--- src/rtl/ntru_pkg.sv ---
// Shared NTRU Rq0 decode constants and types.
// Frame geometry is derived from N and LOGQ.
package ntru_pkg;
  localparam int N      = 701;
  localparam int LOGQ   = 13;
  localparam int Q      = 1 << LOGQ;
  localparam int NBYTES = ((N - 1) * LOGQ + 7) / 8;
  localparam int ACCW   = 20;
  localparam int CNTW   = 5;
  localparam int RXW    = 11;
  localparam int IDXW   = 10;

  typedef logic [LOGQ-1:0] coef_t;

  typedef enum logic [1:0] {
    S_IDLE,
    S_RUN,
    S_FINAL,
    S_DONE
  } state_e;
endpackage

--- src/rtl/unpack_rq0_stream_if.sv ---
// Byte-in / coefficient-out handshake bundle for the Rq0 unpacker.
// slave = decoder side, master = producer/consumer side.
interface unpack_rq0_stream_if;
    import ntru_pkg::*;

    logic              start;
    logic [7:0]        in_byte;
    logic              in_valid;
    logic              in_ready;
    coef_t             coef;
    logic [IDXW-1:0]   coef_idx;
    logic              coef_valid;
    logic              coef_ready;
    logic              coef_last;
    logic              done;
    logic              pad_err;

    modport slave (
        input  start, in_byte, in_valid, coef_ready,
        output in_ready, coef, coef_idx, coef_valid,
        output coef_last, done, pad_err
    );

    modport master (
        output start, in_byte, in_valid, coef_ready,
        input  in_ready, coef, coef_idx, coef_valid,
        input  coef_last, done, pad_err
    );
endinterface

--- src/rtl/unpack_rq0_stream_last.sv ---
// Running coefficient sum mod q and its negation, which recovers the
// final Rq0 coefficient (all coefficients of an Rq0 poly sum to zero).
module rq0_last_coef
    import ntru_pkg::*;
(
    input  logic  clk,
    input  logic  rst_n,
    input  logic  clr_i,
    input  logic  add_i,
    input  coef_t coef_i,
    output coef_t neg_o
);

    coef_t sum_q, sum_d;

    always_comb begin
        sum_d = sum_q;
        if (clr_i) begin
            sum_d = '0;
        end else if (add_i) begin
            sum_d = sum_q + coef_i;
        end
    end

    always_ff @(posedge clk or negedge rst_n) begin
        if (!rst_n) begin
            sum_q <= '0;
        end else begin
            sum_q <= sum_d;
        end
    end

    assign neg_o = (~sum_q) + coef_t'(1);

endmodule

--- src/rtl/unpack_rq0_stream.sv ---
// Packed Rq0 stream decoder: 1138 bytes in, 701 13-bit coefficients out.
// Optional macro UNPACK_PAD_CHECK_EN flags nonzero pad bits in pad_err.
module unpack_rq0_stream
    import ntru_pkg::*;
(
    input  logic                clk,
    input  logic                rst_n,
    unpack_rq0_stream_if.slave  bus
);

    state_e          state_q, state_d;
    logic [ACCW-1:0] acc_q, acc_d;
    logic [CNTW-1:0] cnt_q, cnt_d;
    logic [RXW-1:0]  rx_q, rx_d;
    logic [IDXW-1:0] idx_q, idx_d;

    logic  in_rdy, c_vld, c_last, dn;
    logic  byte_hs, coef_hs, clr;
    coef_t c_out, neg;
    logic [IDXW-1:0] c_idx;

    always_comb begin
        state_d = state_q;
        acc_d   = acc_q;
        cnt_d   = cnt_q;
        rx_d    = rx_q;
        idx_d   = idx_q;
        in_rdy  = 1'b0;
        c_vld   = 1'b0;
        c_last  = 1'b0;
        c_out   = '0;
        c_idx   = '0;
        dn      = 1'b0;
        clr     = 1'b0;
        byte_hs = 1'b0;
        coef_hs = 1'b0;
        unique case (state_q)
            S_IDLE: begin
                if (bus.start) begin
                    state_d = S_RUN;
                    acc_d   = '0;
                    cnt_d   = '0;
                    rx_d    = '0;
                    idx_d   = '0;
                    clr     = 1'b1;
                end
            end
            S_RUN: begin
                in_rdy  = (cnt_q < CNTW'(LOGQ)) && (rx_q < RXW'(NBYTES));
                c_vld   = (cnt_q >= CNTW'(LOGQ));
                c_out   = acc_q[LOGQ-1:0];
                c_idx   = idx_q;
                byte_hs = in_rdy && bus.in_valid;
                coef_hs = c_vld && bus.coef_ready;
                if (byte_hs) begin
                    acc_d = acc_q | (ACCW'(bus.in_byte) << cnt_q);
                    cnt_d = cnt_q + CNTW'(8);
                    rx_d  = rx_q + RXW'(1);
                end
                if (coef_hs) begin
                    acc_d = acc_q >> LOGQ;
                    cnt_d = cnt_q - CNTW'(LOGQ);
                    idx_d = idx_q + IDXW'(1);
                    if (idx_q == IDXW'(N - 2)) begin
                        state_d = S_FINAL;
                    end
                end
            end
            S_FINAL: begin
                c_vld  = 1'b1;
                c_last = 1'b1;
                c_out  = neg;
                c_idx  = IDXW'(N - 1);
                if (bus.coef_ready) begin
                    state_d = S_DONE;
                end
            end
            S_DONE: begin
                dn      = 1'b1;
                state_d = S_IDLE;
            end
            default: state_d = S_IDLE;
        endcase
    end

    always_ff @(posedge clk or negedge rst_n) begin
        if (!rst_n) begin
            state_q <= S_IDLE;
            acc_q   <= '0;
            cnt_q   <= '0;
            rx_q    <= '0;
            idx_q   <= '0;
        end else begin
            state_q <= state_d;
            acc_q   <= acc_d;
            cnt_q   <= cnt_d;
            rx_q    <= rx_d;
            idx_q   <= idx_d;
        end
    end

    rq0_last_coef u_last (
        .clk    (clk),
        .rst_n  (rst_n),
        .clr_i  (clr),
        .add_i  (coef_hs),
        .coef_i (c_out),
        .neg_o  (neg)
    );

    assign bus.in_ready   = in_rdy;
    assign bus.coef_valid = c_vld;
    assign bus.coef       = c_out;
    assign bus.coef_idx   = c_idx;
    assign bus.coef_last  = c_last;
    assign bus.done       = dn;

`ifdef UNPACK_PAD_CHECK_EN
    // acc[16:13] are the pad bits left once coefficient N-2 shifts out
    logic pad_q;
    logic pad_set;

    assign pad_set = coef_hs && (idx_q == IDXW'(N - 2))
                     && (acc_q[LOGQ+3:LOGQ] != 4'd0);

    always_ff @(posedge clk or negedge rst_n) begin
        if (!rst_n) begin
            pad_q <= 1'b0;
        end else if (clr) begin
            pad_q <= 1'b0;
        end else if (pad_set) begin
            pad_q <= 1'b1;
        end
    end

    assign bus.pad_err = pad_q;
`else
    assign bus.pad_err = 1'b0;
`endif

endmodule

--- src/flat_wrapper.sv ---
// flat-port wrapper written by rule: the top's interface ports become plain ports
module unpack_rq0_stream_flat import ntru_pkg::*;
  (clk, rst_n, bus_start, bus_in_byte, bus_in_valid, bus_coef_ready, bus_in_ready, bus_coef, bus_coef_idx, bus_coef_valid, bus_coef_last, bus_done, bus_pad_err);
  unpack_rq0_stream_if bus_i ();
  input  logic clk;
  input  logic rst_n;
  input wire logic [$bits(bus_i.start)-1:0] bus_start;
  input wire logic [$bits(bus_i.in_byte)-1:0] bus_in_byte;
  input wire logic [$bits(bus_i.in_valid)-1:0] bus_in_valid;
  input wire logic [$bits(bus_i.coef_ready)-1:0] bus_coef_ready;
  output wire logic [$bits(bus_i.in_ready)-1:0] bus_in_ready;
  output wire logic [$bits(bus_i.coef)-1:0] bus_coef;
  output wire logic [$bits(bus_i.coef_idx)-1:0] bus_coef_idx;
  output wire logic [$bits(bus_i.coef_valid)-1:0] bus_coef_valid;
  output wire logic [$bits(bus_i.coef_last)-1:0] bus_coef_last;
  output wire logic [$bits(bus_i.done)-1:0] bus_done;
  output wire logic [$bits(bus_i.pad_err)-1:0] bus_pad_err;
  assign bus_i.start = bus_start;
  assign bus_i.in_byte = bus_in_byte;
  assign bus_i.in_valid = bus_in_valid;
  assign bus_i.coef_ready = bus_coef_ready;
  assign bus_in_ready = bus_i.in_ready;
  assign bus_coef = bus_i.coef;
  assign bus_coef_idx = bus_i.coef_idx;
  assign bus_coef_valid = bus_i.coef_valid;
  assign bus_coef_last = bus_i.coef_last;
  assign bus_done = bus_i.done;
  assign bus_pad_err = bus_i.pad_err;
  unpack_rq0_stream u_core (.clk(clk), .rst_n(rst_n), .bus(bus_i));
endmodule
--- config.mk ---
export PLATFORM = ihp-sg13g2
export DESIGN_NAME = unpack_rq0_stream_flat
export DESIGN_NICKNAME = d
export VERILOG_FILES = /design/src/rtl/ntru_pkg.sv /design/src/rtl/unpack_rq0_stream_if.sv /design/src/rtl/unpack_rq0_stream_last.sv /design/src/rtl/unpack_rq0_stream.sv /design/src/flat_wrapper.sv
export SDC_FILE = /design/constraint.sdc
export NUM_CORES = 1
export LEC_CHECK = 0
export BUFFER_PORTS_ARGS = -buffer_cell sg13g2_buf_2
export CAP_MARGIN = 20
export CORE_AREA = 25 25 143 146
export DETAILED_ROUTE_END_ITERATION = 8
export DIE_AREA = 0 0 168 171
export GPL_TIMING_DRIVEN = 1
export PLACE_DENSITY = 0.77
export SLEW_MARGIN = 20
export SYNTH_ARGS = -nofsm -noshare
export SYNTH_HDL_FRONTEND = slang
export SYNTH_SLANG_ARGS = --single-unit
--- constraint.sdc ---
create_clock -name clk -period 2.2 [get_ports clk]
set_input_delay 0.11 -clock clk [delete_from_list [all_inputs] [get_ports clk]]
set_output_delay 0.11 -clock clk [all_outputs]
set_load 0.02 [all_outputs]
## Word-level counts from Yosys, hierarchy flattened

Cells that the tools add are included.

| word-level totals | value |
|---|---|
| bits in registers | 61 |
| input bits | 13 |
| output and inout port bits | 28 |
| word-level logic and storage cells | 68 |

| operators by class | value |
|---|---|
| add/subtract/negate cells | 6 |
| order comparisons | 3 |
| equality and inequality tests | 10 |
| shifts and indexed selects | 1 |
| multiplexer cells | 30 |
| bitwise gates (word level) | 2 |
| reduce and logical (&&, ||, !) cells | 10 |

Operators with widths:

| cell | number |
|---|---|
| two-way mux 20 bit | 3 |
| one-hot mux 10 bit (2 select lines) | 2 |
| one-hot mux 20 bit (2 select lines) | 1 |
| two-way mux 13 bit | 2 |
| one-hot mux 13 bit (2 select lines) | 1 |
| two-way mux 11 bit | 2 |
| one-hot mux 11 bit (2 select lines) | 1 |
| two-way mux 10 bit | 2 |
| bitwise OR 20 bit | 1 |
| left shift 8 x 5 -> 20 bit | 1 |
| two-way mux 5 bit | 3 |
| adder 13 x 1 -> 13 bit, second input constant | 1 |
| adder 13 bit | 1 |
| NOT 13 bit | 1 |
| adder 11 x 1 -> 11 bit, second input constant | 1 |
| < comparator 11 bit, second input constant | 1 |
| adder 10 x 1 -> 10 bit, second input constant | 1 |
| == test 10 bit, second input constant | 1 |
| one-hot mux 5 bit (2 select lines) | 1 |
| AND reduction 3 bit | 3 |
| two-way mux 2 bit | 4 |
| one-hot mux 2 bit (4 select lines) | 1 |
| two-way mux 1 bit | 6 |
| != test 2 x 1 -> 1 bit, second input constant | 3 |
| other kinds (13) | 18 |

## Longest topological paths before layout

Gate-level depths: netlist of the first run.

| depth | value |
|---|---|
| depth after elaboration | 6 |
| mapped depth | 16 |
| gate-level depth less buffers | 13 |

## Modules after synthesis

From an unflattened synthesis of the first run, not the netlist that was laid out.

| second synthesis, totals | value |
|---|---|
| cell total of the unflattened synthesis | 545 |
| area, all modules | 7719.0 um^2 |

Modules (own cells, without submodules):

| module | times used | cells an instance | area each (um^2) | seq. area each (um^2) |
|---|---|---|---|---|
| unpack_rq0_stream | 1 | 394 | 5679.7 | 2351.5 |
| rq0_last_coef | 1 | 151 | 2039.3 | 636.9 |

## Least setup slack after synthesis of the first run

Ideal clock, no wire load.

| timing path | value |
|---|---|
| kind | register -> register |
| start point | register u_core.state_q[1] |
| end point | register u_core.u_last.sum_q[9] |
| setup time | 0.119 ns |
| data arrival time | 1.806 ns |
| data required time | 2.081 ns |
| slack | 0.275 ns |
| cell stages (with the launch flop) | 15 |
| buffers on the path | 3 |
| period minus slack after synthesis | 1.925 ns |
| cell sequence | dfrbpq_1 > buf_16 > nand2b_1 > buf_4 > or4_1 > nand3_1 > a221oi_1 > buf_2 > nand3_1 > a221oi_1 > a21o_1 > o21ai_1 > xnor2_1 > a21o_1 > a21o_1 |

| on the way | value |
|---|---|
| cells in the longest elaborated chain, start to end | 5 |
| elaborated cells on any way between the ends | 10 |
| those cells by class | add/sub (1); eq/ne (2); mux (5); reduce/logical (2) |

Ends and longest elaborated chain:

| element | RTL line | source |
|---|---|---|
| from (decl) | unpack_rq0_stream.sv:11 | `state_e state_q, state_d;` |
| from (signal assigned) | unpack_rq0_stream.sv:94 | `state_q <= state_d;` |
| == test 2 bit / == test 2 x 1 -> 1 bit (equally long branches) | unpack_rq0_stream.sv:37 | `unique case (state_q)` |
| one-hot mux 13 bit (2 select lines) | unpack_rq0_stream.sv:37 |  |
| adder 13 bit | unpack_rq0_stream_last.sv:21 | `sum_d = sum_q + coef_i;` |
| two-way mux 13 bit | unpack_rq0_stream_last.sv:20 | `end else if (add_i) begin` |
| two-way mux 13 bit | unpack_rq0_stream_last.sv:18 | `if (clr_i) begin` |
| to (signal assigned) | unpack_rq0_stream_last.sv:29 | `sum_q <= sum_d;` |
| to (decl) | unpack_rq0_stream_last.sv:14 | `coef_t sum_q, sum_d;` |

Parallel ways exist; a longest one is shown, timed or not. The select of a mux whose other input is x is not followed.
A chain may end at the register's enable or synchronous reset.

## Final worst setup path of the first run

Ends and elaborated chain as after synthesis.

==> results of run 1 <==
==> path summary, 6_finish.rpt <==
path / from / slack [ns] / cells after the start / end
max: u_core.state_q[1] / 0.12 / 14 / u_core.u_last.sum_q[9]
min: bus_coef_ready / 0.01 / 3 / u_core.state_q[0]
max reg2reg: u_core.state_q[1] / 0.12 / 14 / u_core.u_last.sum_q[9]
min reg2reg: u_core.acc_q[18] / 0.29 / 2 / u_core.acc_q[18]
max in group asynchronous: rst_n / 1.18 / 5 / u_core.acc_q[3]
min in group asynchronous: rst_n / 0.34 / 2 / u_core.rx_q[4]
==> logic make-up (layout without fill, tap and decap cells) <==
logic type	count (synthesis)	in the layout	share of synthesized area, %
AND/OR/NAND/NOR	221	221	23.8
other	1	1	0.0903
AO/OA/AOI/OAI	133	133	16.9
buffers and inverters	81	151	9.82
XOR/XNOR	41	41	7.41
flip-flops	61	61	37.2
multiplexers	21	21	4.74
==> synth_stat cells, drive strengths merged <==
library cell | instances | area share [%]
a21o | 15 | 2.4
a21oi | 39 | 4.6
a221oi | 7 | 1.3
a22oi | 24 | 3.2
and2 | 16 | 1.8
and3 | 3 | 0.47
and4 | 3 | 0.54
buf | 48 | 7.3
dfrbpq | 61 | 37
inv | 33 | 2.5
mux2 | 21 | 4.7
nand2 | 59 | 5.5
nand2b | 14 | 1.6
nand3 | 17 | 1.9
nand3b | 2 | 0.32
nand4 | 10 | 1.4
nor2 | 64 | 5.9
nor2b | 9 | 1.1
nor3 | 13 | 1.6
nor4 | 4 | 0.68
o21ai | 48 | 5.4
or2 | 4 | 0.45
or3 | 1 | 0.16
or4 | 2 | 0.36
tielo | 1 | 0.090
xnor2 | 22 | 4.0
xor2 | 19 | 3.4
==> placed cells by master (no fill, tap or decap), types with 4 or more instances in the layout <==
cell and n:
buf_2 41, nand3_1 17, a221oi_1 7, xnor2_1 22, nand2_1 56, buf_1 55, a21oi_1 36, buf_8 16
nand2b_1 13, o21ai_1 48, mux2_1 21, nor2b_1 7, dfrbpq_1 61, or2_1 4, nand4_1 10, nor2_1 61
and2_1 16, inv_1 33, xor2_1 19, a22oi_1 24, a21o_1 15, nor3_1 11
==> through the flow <==
stage	TNS, ns	worst slack (ns)	util (%)
6_report	0	0.116	63.1
5_1_grt	-0.0235	-0.0235	63.1
4_1_cts	0	0.0861	62.5
3_5_place_dp	0	0.0947	59.4
3_3_place_gp	0	0.194	59.4
2_1_floorplan	0	0.275	-
==> flip-flops by register name, indices dropped and copies added, names as in the netlist <==
name / cells
u_core.acc_q: 20
u_core.cnt_q: 5
u_core.idx_q: 10
u_core.rx_q: 11
u_core.state_q: 2
u_core.u_last.sum_q: 13
==> power groups by stage <==
stage	clock [mW]	sequential, mW	combinational (mW)
3_3_place_gp	0	2.36	2.12
3_5_place_dp	0	2.38	2.19
4_1_cts	0.875	2.37	2.21
2_1_floorplan	0	2.21	1.92
6_report	0.863	2.36	2.25
5_1_grt	0.924	2.41	2.51
==> layer usage <==
layer	up-vias	track usage (%)
Metal1	2074	-
Metal2	1898	20.3
Metal3	121	10.7
Metal4	0	0
Metal5	-	0
==> final cells by class <==
cell class,instances,area (um^2)
tie cells,1,7.26
multi-input cells,416,4250
flip-flops and latches,61,2990
inverters,33,200
clock inverters,3,16.3
repair buffers,98,802
clock buffers,17,392
fillers,723,5070
==> what timing repair did <==
item / CTS / global route
resized for setup: 0 / 1
setup endpoints to repair: 0 / 7
setup buffers: 0 / 10
hold buffers: 1 / 0
hold endpoints to repair: 3 / 0
==> worst register-to-register path, delay by kind of cell (launching register included) <==
family	cells	stage delay, ns
flops	1	0.25
buf+inv	3	0.27
compound gates	8	1.08
simple gates	2	0.24
xor+xnor	1	0.13
==> qor.txt, run 1 <==
Nets - 641
ANT cells - 0
P&R area growth vs syn - 7.72%
Crit start category - register
Hold slack - 0.0130 ns
Post-Syn Nets - 572
Slew HR - 87.6%
Die area - 28,700 um^2
Layout Cells excl Fill - 629
Clock group share of total power - 15.7%
Critical path buffers and inverters - 3
Pwr Total - 5.48 mW
Switching share of power - 34.3%
CP delay by family, top - compound AO/OA/AOI/OAI gates
Post-DP HPWL - 12.2 mm
CP max FO - 8
Avg Synthesized Cell Area - 14.4 um^2
Clock Path Buffers - 2
Global-route wire length before repair - 24.9 mm
Final period util - 94.7%
Die Wd - 168 um
Flop pwr share - 43.1%
Metal3 wire length - 6.27 mm
Initial antenna violation count - 0
Chip height - 171 um
Seq/Total Area, Yosys - 37.2%
Critical path, cell by cell - buf_1 -> nand2_2 -> inv_8 -> buf_2 -> a21oi_1 -> o21ai_1 -> a221oi_1 -> nand3_1 -> a221oi_1 -> a21o_1 -> o21ai_1 -> xnor2_1 -> a21o_1 -> a21o_1
Cell Rows - 31
Worst hold path type - primary input to register
CTS tree - built
Placed Cells - 598
Max H-tree Level - 4
Fin. max-slew vios - 0
DR pass1 iterations - 5
Gr usage total - 7.45%
Leak pwr - 363 nW
Largest net degree at the start of global routing - 17
Number of DRC markers in iteration 0 - 257
Setup CP Type - register to register
Initial core utilization - 58.6%
Highest metal used - Metal4
Combinational share of power - 41.1%
Avg WL per Cell - 24.7 um
Clk pin slew, worst setup/hold paths - 0.03 ns
Critical-path top delay cell - dfrbpq_1
Share of cells above drive strength 1 - 12.2%
Synth Register Bits - 61
Remaining Overflow, GRT - 0
PD cells - 633 nW/um^2
Routability congestion estimate - 0.476
Worst skew pair latency - 0.33 ns
Worst EP arrival - 2.30 ns
Root Buffer - buf_4
Ys Warns - 1
Max frequency - 480 MHz
DR vias - 4,093
Final critical-path required period - 2.08 ns
Core ar. - 13,700 um^2
Post-DP Area - 8150 um^2
WL Metal2 - 8.74 mm
TritonCTS Buffers - 17
Internal power - 3.60 mW
Setup crit end kind - register
Switching power - 1.88 mW
Violated checks - fanout limit
CP max stage delay - 0.25 ns
IO Port Bufs - 39
Syn Inst Count - 559
Final Hold Fails - 0
Clock sink total - 61
Via density per instance - 6.51
DR WL Metal4 - 554 um
Crit-path most repeated cell - a21o_1
Worst vdd ir - 5.26 mV
Critical Path RT - 2.42 ns
Final setup vio count - 0
Pins over their fanout limit - 1
IO Count - 41
Outcome - finished, violations left
Drc violations - 0
Vias in the first global route - 3,894
Synth unique cells - 41
Measured slew at the worst slew-check pin - 0.311 ns
Tap cells - 0
Syn Std Cell Area - 8040 um^2
Final Skew - 0.00908 ns
Max-Cap Viols - 0
Post-Layout Inst Area - 8660 um^2
Detail Route Antenna Nets - 0
Final wirelength - 15.6 mm
Power figures use the tool's default switching activity.
==> run 2: changes to the inputs <==
CORE_AREA = 25 25 146 149   (was 25 25 143 146)
DIE_AREA = 0 0 171 174   (was 0 0 168 171)
PLACE_DENSITY = 0.74   (was 0.77)
==> qor.txt, run 2 (synthesis results as in run 1) <==
Remaining Overflow, GRT - 0 (unchanged)
P&R area growth vs syn - 7.68% (about the same)
Pre-CTS WS - 0.147 ns (+0.0523 ns)
DR vias - 4,126 (+0.81%)
Setup CP Type - register to primary output
Pins over their fanout limit - 1 (unchanged)
Core ar. - 14,600 um^2 (+6.2%)
Worst vdd ir - 14.2 mV (+170%)
CTS tree - built
Critical-path top delay cell - or4_1
Final wirelength - 15.7 mm (+1.0%)
Root Buffer - buf_4
CP max stage delay - 0.31 ns (+0.06 ns)
Clock Path Buffers - 2 (unchanged)
Commonest cells after routing, fill and taps aside - nor2_1 (61), dfrbpq_1 (61), nand2_1 (56), buf_1 (55), o21ai_1 (48)
Cell Rows - 32 (+3.2%)
Global-route wire length before repair - 24.9 mm (-0.17%)
Slew HR - 89.1% (+1.5 points)
TritonCTS Buffers - 17 (unchanged)
ANT cells - 0 (unchanged)
Nets - 640 (-0.16%)
Crit start category - register
Fin. max-slew vios - 0 (unchanged)
Number of DRC markers in iteration 0 - 297 (+16%)
CP max FO - 7 (-1)
Worst skew pair latency - 0.33 ns (about the same)
Critical Path RT - 2.09 ns (-0.33 ns)
Final period util - 92.4% (-2.4 points)
Critical path, cell by cell - or4_1 -> nor4_2 -> nand2b_1 -> nor2_1 -> xnor2_1 -> a22oi_1 -> inv_1 -> buf_2
Biggest registers after layout - u_core.acc_q: 20 flops, u_core.u_last.sum_q: 13 flops, u_core.rx_q: 11 flops
Violated checks - fanout limit
Leak pwr - 419 nW (+15%)
Pwr Total - 5.49 mW (+0.22%)
R2R Setup Slk - 0.17 ns (+0.05 ns)
Measured slew at the worst slew-check pin - 0.273 ns (-0.0383 ns)
Final Hold Fails - 0 (unchanged)
Final critical-path required period - 2.03 ns (-0.0523 ns)
Worst EP arrival - 1.92 ns (-0.38 ns)
Layout Cells excl Fill - 628 (-0.16%)
Max FFs per register - 20 (unchanged)
Tap cells - 0 (unchanged)
Share of cells above drive strength 1 - 12.3% (+0.019 points)
Worst hold path type - primary input to asynchronous set/reset pin
Drc violations - 0 (unchanged)
Max-Cap Viols - 0 (unchanged)
Placed Cells - 600 (+0.33%)
Detail Route Antenna Nets - 0 (unchanged)
Setup crit end kind - primary output
Final WS setup - 0.168 ns (+0.0523 ns)
Max H-tree Level - 4 (unchanged)
Die area - 29,800 um^2 (+3.6%)
Initial antenna violation count - 0 (unchanged)
Largest net degree at the start of global routing - 17 (unchanged)
Largest Register - u_core.acc_q
Gr usage total - 7.19% (-0.26 points)
Outcome - finished, violations left
DR pass1 iterations - 5 (unchanged)
Final setup vio count - 0 (unchanged)
Vias in the first global route - 3,991 (+2.5%)
Post-DP HPWL - 12.2 mm (-0.17%)
Routability congestion estimate - 0.490 (+3.0%)
IO Count - 41 (unchanged)
Avg WL per Cell - 25.0 um (+1.2%)
Final Skew - 0.00557 ns (-0.00351 ns)
Die Wd - 171 um (+1.8%)
Clock sink total - 61 (unchanged)
Clk pin slew, worst setup/hold paths - 0.03 ns (about the same)
Initial core utilization - 55.1% (-3.4 points)
Max frequency - 492 MHz (+2.6%)
IO Port Bufs - 39 (unchanged)
PD cells - 635 nW/um^2 (+0.26%)
Via density per instance - 6.57 (+0.97%)
Chip height - 174 um (+1.8%)
==> run 2: cell types whose count changed in the layout (fill, tap and decap cells not counted) <==
cell    previous run  this run
nor4_1             3         2
nor4_2             1         2
buf_4              2         1
==> run 2: where the power goes <==
part	internal, mW	switching (mW)
combinational	0.987	1.27
clock	0.551	0.317
sequential	2.06	0.313
total	3.60	1.89
==> run 2: final cells by class <==
type | instances | area, um^2
Clock inverter | 3 | 16.3
Tie cell | 1 | 7.26
Fill cell | 785 | 5920
Sequential cell | 61 | 2990
Clock buffer | 17 | 392
Multi-Input combinational cell | 416 | 4260
Inverter | 33 | 200
Timing Repair Buffer | 97 | 787
==> run 2: worst max-delay path, delay by kind of cell (launching register included) <==
kind,cells,cell delay (ns)
AO/OA/AOI/OAI,1,0.18
flip-flops,1,0.25
buffers and inverters,2,0.29
XOR/XNOR,1,0.09
AND/OR/NAND/NOR,4,0.77
==> run 2: layer usage <==
layer / up-vias / global-route usage [%] / wire length, um / part of all wire (%)
Metal2: 1900 / 18.1 / 8260 / 53
Metal3: 149 / 11.0 / 6590 / 42
Metal4: 2 / 0.386 / 858 / 5.5
Metal1: 2075 / - / - / -
Metal5: - / 0 / 0 / 0
==> run 2: path summary, 6_finish.rpt <==
check                                            start                       to  depth (start not counted)
worst max-delay path            u_core.u_last.sum_q[1]             bus_coef[11]                          8
worst min register to register        u_core.acc_q[17]         u_core.acc_q[17]                          2
worst max register to register  u_core.u_last.sum_q[1]  u_core.u_last.sum_q[12]                         12
max in group asynchronous                        rst_n   u_core.u_last.sum_q[4]                          4
min in group clk                        bus_in_byte[7]         u_core.acc_q[14]                          4
worst min-delay path                             rst_n          u_core.idx_q[4]                          1
==> run 2: what timing repair did <==
action	4_1_cts	5_1_grt
setup buffers	0	7
setup endpoints to repair	0	5
resized for setup	0	2
endpoints found under the hold margin	1	0
hold buffers	1	0
==> run 2: through the flow <==
step	cell area (um^2)	hold WS [ns]	utilization, %	setup TNS [ns]
6_report	8650	0.0394	59.4	0
3_3_place_gp	8160	0.279	56.0	0
2_1_floorplan	8040	0.207	-	0
3_5_place_dp	8160	0.284	56.0	0
5_1_grt	8650	0.0180	59.4	-0.0370
4_1_cts	8590	0.0329	58.9	0
==> run 3: changes to the inputs <==
CORE_AREA = 35 35 156 159   (was 25 25 146 149)
DIE_AREA = 0 0 191 194   (was 0 0 171 174)
RECOVER_POWER = 50   (was unset)
==> qor.txt, run 3 (synthesis results as in run 1) <==
DR pass1 iterations - 5 (unchanged)
Final critical-path required period - 2.10 ns (+0.0631 ns)
Crit start category - register
Metal4 Use GR - 0% (-0.39 points)
GRT busiest layer - Metal2
Biggest registers after layout - u_core.acc_q: 20 flops, u_core.u_last.sum_q: 13 flops, u_core.rx_q: 11 flops
IO Count - 41 (unchanged)
WL Metal2 - 8.47 mm (+2.4%)
Die Wd - 191 um (+12%)
Clock sink total - 61 (unchanged)
DR vias - 4,130 (+0.097%)
Slew HR - 89.3% (+0.15 points)
CP max stage delay - 0.23 ns (-0.08 ns)
Via density per instance - 6.59 (+0.26%)
PD cells - 632 nW/um^2 (-0.44%)
Hold slack - 0.0652 ns (+0.0258 ns)
Leak pwr - 418 nW (-0.26%)
Number of DRC markers in iteration 0 - 240 (-19%)
Clk pin slew, worst setup/hold paths - 0.03 ns (about the same)
Worst EP arrival - 2.31 ns (+0.39 ns)
Remaining Overflow, GRT - 0 (unchanged)
Cell Rows - 32 (unchanged)
Max H-tree Level - 4 (unchanged)
CTS tree - built
Final Hold Fails - 0 (unchanged)
TritonCTS Buffers - 17 (unchanged)
Largest net degree at the start of global routing - 17 (unchanged)
Worst hold path type - primary input to register
Crit-path most repeated cell - a21o_1
Global-route wire length before repair - 25.1 mm (+0.70%)
P&R area growth vs syn - 7.59% (about the same)
Violated checks - fanout limit
Gr usage total - 5.78% (-1.4 points)
Critical-path top delay cell - dfrbpq_1
Drc violations - 0 (unchanged)
Largest Register - u_core.acc_q
Post-DP HPWL - 12.6 mm (+2.7%)
Filler cells - 816 (+3.9%)
Layout Utilization - 59.1% (-0.29 points)
ANT cells - 0 (unchanged)
IO Port Bufs - 39 (unchanged)
Die area - 37,100 um^2 (+25%)
Setup crit end kind - register
Tap cells - 0 (unchanged)
Post-DP Area - 8180 um^2 (+0.22%)
Vias in the first global route - 3,936 (-1.4%)
Layout Cells excl Fill - 627 (-0.16%)
Max-Cap Viols - 0 (unchanged)
Final wirelength - 15.8 mm (+0.79%)
DR WL Metal4 - 794 um (-7.5%)
Critical path buffers and inverters - 1 (-1)
Outcome - finished, violations left
Initial core utilization - 54.9% (-0.22 points)
Routability congestion estimate - 0.477 (-2.8%)
Avg WL per Cell - 25.3 um (+0.95%)
Post-Layout Inst Area - 8650 um^2 (about the same)
Detail Route Antenna Nets - 0 (unchanged)
Max FFs per register - 20 (unchanged)
Final setup vio count - 0 (unchanged)
Metal3 wire length - 6.58 mm (-0.18%)
Final period util - 95.2% (+2.9 points)
Fin. max-slew vios - 0 (unchanged)
Initial antenna violation count - 0 (unchanged)
CP max FO - 6 (-1)
CP delay by family, top - compound AO/OA/AOI/OAI gates
Share of cells above drive strength 1 - 11.2% (-1.1 points)
Pwr Total - 5.46 mW (-0.52%)
Root Buffer - buf_4
Commonest cells after routing, fill and taps aside - nor2_1 (61), dfrbpq_1 (61), buf_1 (58), nand2_1 (57), o21ai_1 (48)
GRT Metal2 Usage - 15.3% (-2.8 points)
Critical path, cell by cell - buf_2 -> nor3_2 -> nand2b_2 -> nand3_1 -> a221oi_1 -> nand3_1 -> a221oi_1 -> a21o_1 -> o21ai_1 -> xnor2_1 -> a21o_1 -> a21o_1
Core ar. - 14,600 um^2 (+0.40%)
Measured slew at the worst slew-check pin - 0.269 ns (-0.00376 ns)
Clock Path Buffers - 2 (unchanged)
RSZ-0062 raised after global routing - yes
Pins over their fanout limit - 1 (unchanged)
Worst skew pair latency - 0.33 ns (about the same)
Setup CP Type - register to register
Nets - 639 (-0.16%)
Chip height - 194 um (+11%)
Max frequency - 477 MHz (-3.0%)
Worst vdd ir - 9.37 mV (-34%)
Placed Cells - 600 (unchanged)
Critical Path RT - 2.41 ns (+0.32 ns)
Final Skew - 0.00871 ns (+0.00314 ns)
GR Metal3 Demand/Resource - 8.56% (-2.4 points)
[run 3: cell types whose count changed in the layout (fill, tap and decap cells not counted), sizes merged]
| cell | before | now |
|---|---|---|
| buf | 113 | 111 |
| dlygate4sd3 | 1 | 2 |
[run 3: repair_timing]
action	in CTS	in global routing
setup buffers	0	5
resized for setup	0	1
endpoints found under the setup margin	0	4
hold buffers	2	0
endpoints found under the hold margin	3	0
[run 3: per-layer routing]
metal   part of all wire [%]  vias to the layer above
Metal1                     -                     2072
Metal2                    53                     1907
Metal3                    42                      151
Metal4                   5.0                        0
Metal5                     0                        -
[run 3: metrics by stage]
stage               setup slack [ns]   TNS, ns
finish                         0.105         0
global route                -0.00453  -0.00720
CTS                            0.116         0
detailed placement             0.163         0
global placement               0.231         0
floorplan                      0.275         0
[run 3: final timing paths]
path	cells past startpoint	to	startpoint	slack, ns
worst min register to register	2	u_core.acc_q[16]	u_core.acc_q[16]	0.29
worst min-delay path	4	u_core.acc_q[14]	bus_in_byte[7]	0.07
worst max register to register	12	u_core.u_last.sum_q[9]	u_core.u_last.sum_q[1]	0.10
max in group asynchronous	5	u_core.acc_q[3]	rst_n	1.07
min in group asynchronous	2	u_core.rx_q[2]	rst_n	0.43
worst max-delay path	12	u_core.u_last.sum_q[9]	u_core.u_last.sum_q[1]	0.10
[run 3: worst reg2reg max path, stage delays in order (launching register included)]
cell and delay (ns):
dfrbpq_1 0.23, buf_2 0.13, nor3_2 0.13, nand2b_2 0.13
nand3_1 0.11, a221oi_1 0.22, nand3_1 0.16, a221oi_1 0.22
a21o_1 0.15, o21ai_1 0.08, xnor2_1 0.16, a21o_1 0.14
a21o_1 0.11
[run 3: power by group]
group	switching, mW	internal (mW)
logic	1.26	0.973
clock network	0.316	0.551
registers	0.300	2.06
[run 3: layout make-up]
cell class | instances | area (um^2) | area share, %
tie | 1 | 7.26 | 0.0839
multi-input combinational | 416 | 4250 | 49.1
inverter | 33 | 200 | 2.31
clock buffer | 17 | 392 | 4.53
timing repair buffer | 96 | 795 | 9.19
sequential | 61 | 2990 | 34.6
clock inverter | 3 | 16.3 | 0.189
